<file path="src/rtl/grant_burst_pkg.sv">
// ============================================================================
// grant_burst_pkg : shared state encoding and one-hot helpers for grant_burst_mux
// Revision: 1.0
// ============================================================================
`default_nettype none

package grant_burst_pkg;

  localparam int MAX_REQ = 32;

  typedef enum logic [0:0] {
    IDLE = 1'b0,
    XFER = 1'b1
  } state_e;

  // Lowest set bit wins; returns 0 for an all-zero vector.
  function automatic int unsigned onehot_to_idx(input logic [MAX_REQ-1:0] v);
    int unsigned idx;
    idx = 0;
    for (int i = MAX_REQ - 1; i >= 0; i--) begin
      if (v[i]) idx = i;
    end
    return idx;
  endfunction

  function automatic logic is_onehot(input logic [MAX_REQ-1:0] v);
    return (v != '0) && ((v & (v - 1'b1)) == '0);
  endfunction

endpackage

`default_nettype wire

</file>
<file path="src/rtl/grant_burst_mux_onehot_encoder.sv">
// ============================================================================
// onehot_encoder : grant vector to index, with any-bit-set and multi-bit flags
// Revision: 1.0
// ============================================================================
`default_nettype none

module onehot_encoder
  import grant_burst_pkg::*;
#(
  parameter int N     = 4,
  parameter int IDX_W = (N > 1) ? $clog2(N) : 1
) (
  input  logic [N-1:0]     i_vec,
  output logic [IDX_W-1:0] o_idx,
  output logic             o_valid,
  output logic             o_multi
);

  logic [MAX_REQ-1:0] w_vec;

  assign w_vec   = MAX_REQ'(i_vec);
  assign o_idx   = IDX_W'(onehot_to_idx(w_vec));
  assign o_valid = |i_vec;
  assign o_multi = o_valid && !is_onehot(w_vec);

endmodule

`default_nettype wire

</file>
<file path="src/rtl/grant_burst_mux.sv">
// ============================================================================
// grant_burst_mux : locks an arbiter grant for a multi-beat burst and muxes
//                   the owner's payload onto one valid/ready channel.
// Optional macro : GRANT_ONEHOT_CHECK_EN (reject non-one-hot grants, grant_err)
// Revision: 1.0
// ============================================================================
`default_nettype none

module grant_burst_mux
  import grant_burst_pkg::*;
#(
  parameter int REQUESTERS = 4,
  parameter int DATA_W     = 32,
  parameter int MAX_BEATS  = 16,
  parameter int BEAT_W     = $clog2(MAX_BEATS),
  parameter int IDX_W      = (REQUESTERS > 1) ? $clog2(REQUESTERS) : 1
) (
  input  logic                         clk,
  input  logic                         reset,
  input  logic [REQUESTERS-1:0]        chosen,
  input  logic [REQUESTERS*DATA_W-1:0] req_data,
  input  logic [REQUESTERS*BEAT_W-1:0] req_beats,
  output logic [REQUESTERS-1:0]        req_pop,
  output logic                         out_valid,
  input  logic                         out_ready,
  output logic [DATA_W-1:0]            out_data,
  output logic [IDX_W-1:0]             out_id,
  output logic                         out_last,
  output logic                         busy,
  output logic                         done,
`ifdef GRANT_ONEHOT_CHECK_EN
  output logic                         grant_err,
`endif
  output logic                         grant_drop
);

  state_e            r_state, w_state_n;
  logic [IDX_W-1:0]  r_owner, w_owner_n;
  logic [BEAT_W-1:0] r_beats_left, w_beats_n;
  logic              r_done, w_done_n;
  logic              r_drop, w_drop_n;
  logic              r_err, w_err_n;

  logic [IDX_W-1:0]  w_enc_idx;
  logic              w_enc_valid;
  logic              w_enc_multi;
  logic              w_start;
  logic              w_busy;
  logic              w_hs;

  onehot_encoder #(
    .N     (REQUESTERS),
    .IDX_W (IDX_W)
  ) u_enc (
    .i_vec   (chosen),
    .o_idx   (w_enc_idx),
    .o_valid (w_enc_valid),
    .o_multi (w_enc_multi)
  );

  assign w_busy = (r_state == XFER);
  assign w_hs   = w_busy && out_ready;

  always_ff @(posedge clk or posedge reset) begin
    if (reset) begin
      r_state      <= IDLE;
      r_owner      <= '0;
      r_beats_left <= '0;
      r_done       <= 1'b0;
      r_drop       <= 1'b0;
      r_err        <= 1'b0;
    end else begin
      r_state      <= w_state_n;
      r_owner      <= w_owner_n;
      r_beats_left <= w_beats_n;
      r_done       <= w_done_n;
      r_drop       <= w_drop_n;
      r_err        <= w_err_n;
    end
  end

  always_comb begin
    w_state_n = r_state;
    w_owner_n = r_owner;
    w_beats_n = r_beats_left;
    w_done_n  = 1'b0;
    w_drop_n  = 1'b0;
    w_err_n   = 1'b0;
    w_start   = 1'b0;
    unique case (r_state)
      IDLE: begin
`ifdef GRANT_ONEHOT_CHECK_EN
        w_start = w_enc_valid && !w_enc_multi;
        w_err_n = w_enc_multi;
`else
        w_start = w_enc_valid;
`endif
        if (w_start) begin
          w_owner_n = w_enc_idx;
          w_beats_n = req_beats[w_enc_idx*BEAT_W +: BEAT_W];
          w_state_n = XFER;
        end
      end
      XFER: begin
        w_drop_n = |chosen;
        if (w_hs) begin
          // Final beat leaves beats_left at 0 rather than wrapping.
          if (r_beats_left == '0) begin
            w_state_n = IDLE;
            w_done_n  = 1'b1;
          end else begin
            w_beats_n = r_beats_left - 1'b1;
          end
        end
      end
      default: w_state_n = IDLE;
    endcase
  end

  // Data is gated so every output reads zero outside a burst, including reset.
  assign out_valid  = w_busy;
  assign out_data   = w_busy ? req_data[r_owner*DATA_W +: DATA_W] : '0;
  assign out_id     = w_busy ? r_owner : '0;
  assign out_last   = w_busy && (r_beats_left == '0);
  assign req_pop    = w_hs ? (REQUESTERS'(1) << r_owner) : '0;
  assign busy       = w_busy;
  assign done       = r_done;
  assign grant_drop = r_drop;

`ifdef GRANT_ONEHOT_CHECK_EN
  assign grant_err = r_err;

  always @(posedge clk) begin
    if (!reset && r_state == IDLE) begin
      a_grant_onehot: assert (!w_enc_multi);
    end
  end
`else
  logic w_unused;
  assign w_unused = r_err ^ w_enc_multi;
`endif

endmodule

`default_nettype wire

</file>
<file path="config.mk">
export PLATFORM = asap7
export DESIGN_NAME = grant_burst_mux
export DESIGN_NICKNAME = d
export VERILOG_FILES = /design/src/rtl/grant_burst_pkg.sv /design/src/rtl/grant_burst_mux_onehot_encoder.sv /design/src/rtl/grant_burst_mux.sv
export SDC_FILE = /design/constraint.sdc
export NUM_CORES = 1
export LEC_CHECK = 0
export BUFFER_PORTS_ARGS = -buffer_cell BUFx2_ASAP7_75t_R
export CAP_MARGIN = 10
export CORE_MARGIN = 1
export CORE_UTILIZATION = 38
export CORNER = BC
export CTS_BUF_LIST = BUFx8_ASAP7_75t_R
export DETAILED_ROUTE_END_ITERATION = 7
export PLACE_DENSITY = 0.9
export SYNTH_ARGS = -nofsm -noshare
export SYNTH_HDL_FRONTEND = slang
export SYNTH_SLANG_ARGS = --single-unit
export TNS_END_PERCENT = 5
</file>
<file path="constraint.sdc">
# times in ps, capacitances in fF
create_clock -name clk -period 159 [get_ports clk]
set_input_delay 0 -clock clk [delete_from_list [all_inputs] [get_ports clk]]
set_output_delay 0 -clock clk [all_outputs]
set_load 10 [all_outputs]
</file>
== Yosys cells after proc, flatten, opt, wreduce, memory -nomap -nowiden ==
Cells that the tools add are included.

* Input port bits: 151
* Word-level logic and storage cells: 38
* Bits in registers: 9

* Bitwise logic cells: 1
* Add/subtract/negate cells: 1
* Mux-type cells: 19
* Shift-type cells: 3
* Reduce and logical (&&, ||, !) cells: 6
* Eq/ne operators: 3

{| class="wikitable"
|+ Operators by type and width
! kind !! count
|-
| 128-bit by 8-bit variable part select with 32-bit output || 1
|-
| 32-bit two-way mux || 1
|-
| 4-bit two-way mux || 4
|-
| 16-bit by 5-bit variable part select with 4-bit output || 1
|-
| 2-bit two-way mux || 5
|-
| 4-bit case mux with 2 select lines || 1
|-
| 1-bit two-way mux || 7
|-
| 4-bit logical NOT || 1
|-
| 2-bit by 1-bit != test with 1-bit output (second input constant) || 2
|-
| 4-bit OR reduction || 1
|-
| 1-bit by 2-bit left shift with 4-bit output (first input constant) || 1
|-
| 4-bit by 1-bit subtractor with 4-bit output (second input constant) || 1
|-
| 3-bit AND reduction || 1
|-
| 1-bit logical AND || 2
|-
| 2-bit != test (second input constant) || 1
|-
| 1-bit case mux with 2 select lines || 1
|-
| 2-bit AND reduction || 1
|-
| 1-bit NOT || 1
|}

== Logic depth before layout (Yosys ltp) ==
Gate-level depths: netlist (run 1).

* Depth in word-level cells: 7
* Gate-level depth with buffers: 7
* Depth with buffers taken out: 5

== By module ==
From an unflattened synthesis (run 1), not the netlist that was laid out.

* Cell total of the unflattened synthesis: 343
* Area total of the unflattened synthesis: 32.455 um^2

{| class="wikitable"
|+ Modules (own cells, without submodules)
! module !! cells each !! area an instance (um^2) !! instances !! seq. area each (um^2)
|-
| grant_burst_mux || 334 || 31.566 || 1 || 3.412
|-
| onehot_encoder || 9 || 0.889 || 1 || 0.000
|}

== Worst setup path after synthesis (run 1) ==
OpenSTA, ideal clock, no wires.

* Kind: reg-to-output
* Start: register r_owner[0]
* End: output out_data[25]
* Slack: -18.8 ps
* Arrival: 177.8 ps
* Buffers on the path: 2
* Required time: 159.0 ps
* Cell stages (with the launch flop): 7
* Cells stage by stage: DFFASRHQNx1 -> INVx1 -> BUFx2 -> BUFx2 -> AO21x1 -> OR2x2 -> OA211x2

* Cells in the longest elaborated chain, start to end: 2

{| class="wikitable"
|+ RTL lines
! what !! line !! text
|-
| start, declared || grant_burst_mux.sv:38 || <nowiki>logic [IDX_W-1:0] r_owner, w_owner_n;</nowiki>
|-
| start signal, assigned || grant_burst_mux.sv:74 || <nowiki>r_owner <= w_owner_n;</nowiki>
|-
| 128-bit by 8-bit variable part select with 32-bit output || grant_burst_mux.sv:122 || <nowiki>assign out_data = w_busy ? req_data[r_owner*DATA_W +: DATA_W] : '0;</nowiki>
|-
| 32-bit two-way mux || grant_burst_mux.sv:122 ||
|-
| end, declared || grant_burst_mux.sv:26 || <nowiki>output logic [DATA_W-1:0] out_data,</nowiki>
|}

Every way passes these cells.

== Final worst setup path (run 1) ==
* Start: register r_owner[0]
* End: output out_data[27]

Same word-level chain as after synthesis.

==> results.json, run 1 <==
{
  "outcome": "finished, violations left",
  "violations": "negative setup slack",
  "drt_pass1_iterations": 3,
  "finalCritPeriodShare_pct": 130,
  "setup_violations": 38,
  "synth_seq_cells": 9,
  "grt_pass1_wl_mm": 1.82,
  "finalClockSkew_ps": 0.623,
  "placed_cells": 568,
  "cts-root-buf": "BUFx8",
  "gp_congestion": 0.617,
  "synth_ff_type": "DFFASRHQNx1",
  "end_kind": "output port",
  "yosysWarnings": 1,
  "cts-htree-levels": 1,
  "stdcell_count": 590,
  "n_fill_cell": 382,
  "hold_viol": 0,
  "routed_via_density": 6.48,
  "cts_tree": "done",
  "synth.distinct_cells": 27,
  "seq_area_sq_um": 3.41,
  "dr.first_iter.drc_count": 64,
  "syn_inst": 308,
  "worst_ep_arrival_time_ps": 206,
  "rsz0062_at_grt": "yes",
  "ys_seq_area_share_pct": 11.3,
  "rows": 32,
  "drc_errors": 0,
  "hold_path_class": "in -> async",
  "grt_max_degree": 25,
  "crit_type": "reg -> out",
  "whs_ps": 3.11,
  "pre_cts_slack_ps": -26.5,
  "dpl.hpwl_um": 890,
  "reg2regPathDepth": 6,
  "start_kind": "register",
  "routedLengthm2_um": 390,
  "slew_viol_final": 0,
  "worstMarginPinSlew_ps": 55.4,
  "grt_usage_pct": 11.6,
  "numCtsBuffers": 3,
  "max_freq_ghz": 4.85,
  "powerDensity_nw_per_um2": 69700,
  "avgSynthCellArea_sq_um": 0.0984,
  "numPortBuffers": 193,
  "synth_largest_area_cell": "AO21x1",
  "drt_wl_total_mm": 1.18,
  "num_vias": 3825,
  "m3_wirelength_um": 502,
  "synth_most_common_cell": "AO21x1",
  "clock_latency_ps": 32,
  "synth_top_cells_by_area": "AO21x1 (21%), AND2x2 (20%), OA211x2 (13%)",
  "postRouteAntennaNets": 0,
  "diodes": 0,
  "synth_common_cells": "AO21x1 (73), AND2x2 (69), OA211x2 (35)",
  "synth_area_sq_um": 30.3,
  "relSlewSlack_pct": 82.7,
  "start_util_pct": 39.6,
  "wl_m4_um": 198,
  "ios": 194,
  "num-nets-final": 678,
  "dieArea_sq_um": 119,
  "multiInputGateArea_sq_um": 23.9,
  "clockBufferDepth": 2,
  "grt_overflow": 0,
  "clock-sinks": 9,
  "totalPowerFinal_w": 0.00368,
  "p_leak_nw": 37.7,
  "grt_pass1_vias": 3732,
  "fp.dieH_um": 10.9,
  "coreArea_sq_um": 76.5,
  "wire_per_inst_um": 2.00,
  "ys_async_sr_fraction_pct": 100,
  "max_cap_viol_count": 0,
  "cts.reportedPaths.clkPinSlew_ps": 8,
  "period_minus_slack_ps": 206,
  "peakVddDrop_mv": 20.1,
  "cp_max_fo": 19,
  "syn2layout_area_growth_pct": 74.2,
  "die_w_um": 10.9,
  "synth_top_area_share_pct": 21.1,
  "worstPathRequired_ps": 159,
  "post_route_cells_drive_above_1_share_pct": 72.8,
  "setup_ws_ps": -47.2
}
==> power by group <==
part           total, W  switching (W)  internal [W]
Sequential     0.000158      0.0000241      0.000134
Clock          0.000120      0.0000337     0.0000864
Combinational   0.00340        0.00176       0.00164
Total           0.00368        0.00182       0.00186
==> worst max-delay path, stage by stage (launching register included) <==
cell	delay, ps
DFFASRHQNx1	44
BUFx6f	20
INVx5	10
BUFx12f	16
AO21x1	18
OR2x2	16
OA211x2	26
BUFx6f	17
==> per-stage QoR <==
stage	setup TNS, ps	util [%]	area [sq um]
6_report	-1505	69.0	52.8
5_1_grt	-1663	69.0	52.8
4_1_cts	-1437	68.8	52.7
3_5_place_dp	-713	61.1	46.8
3_3_place_gp	-661	61.1	46.8
2_1_floorplan	-232	-	30.8
==> kinds of logic after synthesis <==
group	after synthesis	share of synthesized area, %
AOI/OAI and AO/OA	118	38.6
other	1	0.144
buffers and inverters	46	10.5
DFF	9	11.3
and+or+nand+nor	134	39.5
==> metal layers <==
metal  vias up  global-route usage [%]  part of all wire, %
M5           0                    5.42                  7.4
M7           -                       0                    0
M3         380                    20.7                   43
M6           0                       0                    0
M1        1495                       -                    -
M2        1866                    25.7                   33
M4          84                    5.22                   17
==> path summary, 6_finish.rpt <==
path,slack [ps],startpoint,endpoint
worst max-delay path,-47,r_owner[0]$_DFFE_PP0P_,out_data[27]
worst min-delay path,3,reset,r_beats_left[0]$_DFFE_PP0P_
worst max register to register,3,r_beats_left[3]$_DFFE_PP0P_,r_beats_left[1]$_DFFE_PP0P_
worst min register to register,49,r_beats_left[3]$_DFFE_PP0P_,r_beats_left[3]$_DFFE_PP0P_
max in group asynchronous,145,reset,r_owner[1]$_DFFE_PP0P_
min in group clk,4,req_beats[1],r_beats_left[1]$_DFFE_PP0P_
==> state kept, by name, summed over array words and instances, names as in the netlist <==
| register | flops |
|---|---|
| grant_drop | 1 |
| busy | 1 |
| done | 1 |
| r_beats_left | 4 |
| r_owner | 2 |
==> placed cells by master, fill, tap and decap left out, types with 3 or more instances in the layout <==
cell	count
AND2x2	66
AND2x4	4
AND3x1	10
AO21x1	72
BUFx12f	4
BUFx2	161
BUFx3	21
BUFx6f	49
BUFx8	3
DFFASRHQNx1	9
INVx1	15
NOR2x1	7
OA211x2	35
OR2x2	33
OR3x1	5
TIEHIx1	9
==> repair_timing <==
item | in CTS | in global routing
endpoints found under the hold margin | 12 | 0
pin swaps | 5 | 7
endpoints found under the setup margin | 41 | 41
hold buffers | 5 | 0
resized for setup | 137 | 4
cloned | 7 | 0
setup buffers | 6 | 0
==> final cells by class <==
type / count / area share, %
multi-input cells: 252 / 45.2
repair buffers: 237 / 41.6
flip-flops and latches: 9 / 6.46
well taps: 64 / 3.53
inverters: 15 / 1.35
clock buffers: 3 / 0.994
tie cells: 9 / 0.745
clock inverters: 1 / 0.0828
(Power assumes the default switching activity.)
==> run 2, diff against run 1 <==
Settings changed: TNS_END_PERCENT 5 to unset.
==> run 2 against run 1 <==
The flow still finishes with violations (negative setup slack). Die area is the same. Hold slack lost 0.076 ps. Worst setup slack gained 1.3 ps.
==> results.json, run 2 (synthesis results as in run 1) <==
{
  "dieArea_sq_um": 119,
  "wire_per_inst_um": 1.99,
  "period_minus_slack_ps": 205,
  "start_kind": "register",
  "hold_path_class": "in -> async",
  "worst_ep_arrival_time_ps": 205,
  "setup_violations": 38,
  "numCtsBuffers": 3,
  "syn2layout_area_growth_pct": 74.1,
  "pre_cts_slack_ps": -23.2,
  "crit_type": "reg -> out",
  "postRouteAntennaNets": 0,
  "coreArea_sq_um": 76.5,
  "violations": "negative setup slack",
  "fp.dieH_um": 10.9,
  "max_freq_ghz": 4.88,
  "finalCritPeriodShare_pct": 129,
  "rsz0062_at_grt": "yes",
  "diodes": 0,
  "num-nets-final": 681,
  "num_vias": 3828,
  "dr.first_iter.drc_count": 96,
  "gp_congestion": 0.590,
  "max_cap_viol_count": 0,
  "dpl.hpwl_um": 900,
  "powerDensity_nw_per_um2": 69700,
  "grt_usage_pct": 11.6,
  "cts_tree": "done",
  "clock_latency_ps": 32,
  "start_util_pct": 39.6,
  "finalClockSkew_ps": 0.800,
  "placed_cell_area_sq_um": 46.9,
  "peakVddDrop_mv": 18.7,
  "whs_ps": 3.03,
  "reg.largest.list": "r_beats_left: 4 flops, r_owner: 2 flops",
  "post_route_cells_drive_above_1_share_pct": 73.0,
  "drt_wl_total_mm": 1.18,
  "largest_reg_flops": 4,
  "clock-sinks": 9,
  "layout_common_cells": "BUFx2 (160), AO21x1 (72), AND2x2 (67)",
  "hold_viol": 0,
  "top_register": "r_beats_left",
  "final_common_cell": "BUFx2",
  "finish.utilization_pct": 69.0,
  "relSlewSlack_pct": 82.6,
  "clockBufferDepth": 2,
  "grt_pass1_wl_mm": 1.83,
  "cts-root-buf": "BUFx8",
  "numPortBuffers": 193,
  "cp_max_fo": 20,
  "drt_pass1_iterations": 3,
  "setup_ws_ps": -45.9,
  "cts-htree-levels": 1,
  "p_leak_nw": 37.4,
  "die_w_um": 10.9,
  "cts.reportedPaths.clkPinSlew_ps": 8,
  "rows": 32,
  "worstPathRequired_ps": 159,
  "ios": 194,
  "routed_via_density": 6.46,
  "end_kind": "output port",
  "drc_errors": 0,
  "worstMarginPinSlew_ps": 55.6,
  "outcome": "finished, violations left",
  "grt_pass1_vias": 3846,
  "grt_max_degree": 41,
  "slew_viol_final": 0,
  "grt_overflow": 0,
  "final_area_sq_um": 52.8
}
-- run 2: final timing paths --
check,from,slack (ps),cells past startpoint,endpoint
max in group asynchronous,reset,145,4,r_owner[0]$_DFFE_PP0P_
worst max register to register,r_beats_left[2]$_DFFE_PP0P_,7,6,r_beats_left[0]$_DFFE_PP0P_
min in group clk,req_beats[1],4,3,r_beats_left[1]$_DFFE_PP0P_
worst min-delay path,reset,3,4,grant_drop$_DFF_PP0_
worst min register to register,r_beats_left[3]$_DFFE_PP0P_,49,2,r_beats_left[3]$_DFFE_PP0P_
worst max-delay path,r_owner[0]$_DFFE_PP0P_,-46,7,out_data[4]
-- run 2: final cells by class --
cell class	instances	area (sq um)
Multi-Input combinational cell	252	23.8
Clock buffer	3	0.525
Tap cell	64	1.87
Tie cell	9	0.394
Fill cell	363	23.8
Timing Repair Buffer	240	22.0
Inverter	15	0.700
Clock inverter	1	0.0437
Sequential cell	9	3.41
-- run 2: power by group --
part	internal (W)	switching, W	leakage, nW
sequential	0.000134	0.0000239	1.05
clock	0.0000865	0.0000338	0.473
combinational	0.00164	0.00176	35.8
-- run 2: per-layer routing --
layer	up-vias	wire length [um]	part of all wire (%)	global-route usage, %
M1	1501	-	-	-
M2	1857	348	29	22.7
M3	373	536	45	22.8
M4	95	201	17	5.38
M5	2	96	8.1	6.07
M6	0	0	0	0
M7	-	0	0	0
-- run 2: per-stage QoR --
step | TNS [ps] | std cells | power (W)
CTS | -1418 | 590 | 0.00362
finish | -1459 | 593 | 0.00368
detailed placement | -636 | 570 | 0.00292
global route | -1610 | 593 | 0.00376
global placement | -591 | 570 | 0.00289
floorplan | -223 | 316 | 0.00239
-- run 2: critical path, cell delays in order (launching register included) --
cell and delay (ps):
DFFASRHQNx1 41, BUFx3 22, BUFx12f 18, AND2x4 15, AO21x1 15, OR2x2 15
OA211x2 26, BUFx6f 17
-- run 2: timing repair --
action,in CTS,in global routing
setup buffers,5,3
hold buffers,5,0
endpoints found under the hold margin,12,0
pin swaps,6,6
endpoints found under the setup margin,39,41
cloned,6,0
gates resized for setup,133,9
==> run 3, diff against run 2 <==
Settings changed: MAX_ROUTING_LAYER set to M5.
==> run 3 against run 2 <==
The flow still finishes with violations (negative setup slack). Combinational power about the same. Clock skew decreased by 0.18 ps. Critical path depth unchanged. Via count increased by 0.18%. Fmax decreased by 3.0%. Clock power about the same. Total power increased by 0.34%. Design area increased by 0.39%. Hold slack about the same. Worst setup slack got worse by 6.4 ps. Die area unchanged. Cell count decreased by 0.34%. Critical endpoint is now out_data[29].
==> results.json, run 3 (synthesis results as in run 1) <==
{
  "outcome": "finished, violations left",
  "violations": "negative setup slack",
  "cpMostUsedCell": "BUFx6f",
  "grt_overflow": 0,
  "reg.largest.list": "r_beats_left: 4 flops, r_owner: 2 flops",
  "num-nets-final": 679,
  "drt_pass1_iterations": 2,
  "worst_ep_arrival_time_ps": 211,
  "totalPowerFinal_w": 0.00369,
  "cts_tree": "done",
  "placed_cell_area_sq_um": 47.0,
  "m3_wirelength_um": 529,
  "max_freq_ghz": 4.73,
  "final_area_sq_um": 53.0,
  "top_register": "r_beats_left",
  "setup_violations": 37,
  "cts-root-buf": "BUFx8",
  "largest_reg_flops": 4,
  "end_kind": "output port",
  "routed_via_density": 6.49,
  "relSlewSlack_pct": 82.9,
  "dr.first_iter.drc_count": 58,
  "cts-htree-levels": 1,
  "cp_top_family": "buffers and inverters",
  "grt_pass1_wl_mm": 1.79,
  "clock_latency_ps": 32,
  "post_route_cells_drive_above_1_share_pct": 73.1,
  "slowest_delay_ps": 45,
  "n_fill_cell": 363,
  "slowest_stage": "DFFASRHQNx1",
  "p_leak_nw": 37.7,
  "wire_per_inst_um": 1.99,
  "cts.reportedPaths.clkPinSlew_ps": 8,
  "postRouteAntennaNets": 0,
  "clockBufferDepth": 2,
  "finalClockSkew_ps": 0.625,
  "fp.dieH_um": 10.9,
  "grt_usage_pct": 14.9,
  "final_common_cell": "BUFx2",
  "rsz0062_at_grt": "yes",
  "whs_ps": 3.03,
  "reg2regPathDepth": 6,
  "worstMarginPinSlew_ps": 54.6,
  "numCtsBuffers": 3,
  "slew_viol_final": 0,
  "peakVddDrop_mv": 21.2,
  "start_kind": "register",
  "ios": 194,
  "gp_congestion": 0.632,
  "cp_num_buf_inv": 4,
  "numPortBuffers": 193,
  "diodes": 0,
  "placed_cells": 571,
  "drc_errors": 0,
  "finalCritPeriodShare_pct": 133,
  "cp_max_fo": 15,
  "drt_wl_total_mm": 1.18,
  "dieArea_sq_um": 119,
  "routedLengthm2_um": 367,
  "dpl.hpwl_um": 890,
  "crit_type": "reg -> out",
  "start_util_pct": 39.6,
  "layout_common_cells": "BUFx2 (160), AO21x1 (72), AND2x2 (66)",
  "rows": 32,
  "max_cap_viol_count": 0,
  "coreArea_sq_um": 76.5,
  "multiInputGateArea_sq_um": 23.9,
  "powerDensity_nw_per_um2": 69700,
  "critical_path_depth": 7,
  "setup_ws_ps": -52.3,
  "grt_pass1_vias": 3738,
  "grt_max_degree": 41,
  "stdcell_count": 591,
  "die_w_um": 10.9,
  "seq_area_sq_um": 3.41,
  "worstPathRequired_ps": 159,
  "cp_cell_sequence": "BUFx6f > INVx3 > BUFx12f > AO21x1 > OR2x2 > OA211x2 > BUFx6f",
  "syn2layout_area_growth_pct": 74.7,
  "hold_path_class": "in -> async",
  "wl_m4_um": 185,
  "num_vias": 3835,
  "clock-sinks": 9,
  "finalSetupTns_ps": -1588,
  "period_minus_slack_ps": 211,
  "hold_viol": 0
}
run 3: routing by layer:
layer  track usage, %  part of all wire [%]  up-vias
M5               5.87                   8.1        0
M6                  -                     0        0
M1                  -                     -     1497
M3               22.0                    45      373
M7                  -                     0        -
M2               23.3                    31     1868
M4               5.08                    16       97
run 3: power by group:
| part | switching, W | internal (W) | leakage (nW) |
|---|---|---|---|
| Clock | 0.0000330 | 0.0000864 | 0.473 |
| Combinational | 0.00175 | 0.00166 | 36.2 |
| Sequential | 0.0000254 | 0.000134 | 1.05 |
| Total | 0.00181 | 0.00188 | 37.7 |
run 3: worst reg2reg max path: cells and delay by family, from the launching register on:
kind	cells	stage delay, ps
flops	1	43
buf+inv	2	25
compound gates	1	25
simple gates	3	44
run 3: timing repair:
item                                   CTS  global route
resized for setup                      137             6
endpoints found under the hold margin   12             0
setup buffers                            2             3
pin swaps                                2             2
setup endpoints to repair               39            38
hold buffers                             5             0
gates cloned                             6             0
run 3: final timing paths:
check / start / endpoint / slack, ps
max: r_owner[0]$_DFFE_PP0P_ / out_data[29] / -52
min: reset / r_beats_left[3]$_DFFE_PP0P_ / 3
max reg2reg: r_beats_left[2]$_DFFE_PP0P_ / r_beats_left[0]$_DFFE_PP0P_ / 9
min reg2reg: r_beats_left[3]$_DFFE_PP0P_ / r_beats_left[3]$_DFFE_PP0P_ / 49
max in group asynchronous: reset / r_owner[0]$_DFFE_PP0P_ / 145
min in group clk: req_beats[1] / r_beats_left[1]$_DFFE_PP0P_ / 4
run 3: cell type report:
| class | count | area share (%) |
|---|---|---|
| Timing Repair Buffer | 238 | 41.8 |
| Sequential cell | 9 | 6.44 |
| Inverter | 15 | 1.29 |
| Tie cell | 9 | 0.743 |
| Multi-Input combinational cell | 252 | 45.2 |
| Clock buffer | 3 | 0.991 |
| Clock inverter | 1 | 0.0826 |
| Tap cell | 64 | 3.52 |
run 3: stage by stage:
step                      util, %  setup slack (ps)
after floorplan                 -             -9.35
after global placement       61.4             -21.2
after detailed placement     61.4             -23.3
after CTS                    68.6             -45.4
after global routing         69.2             -52.2
final                        69.2             -52.3
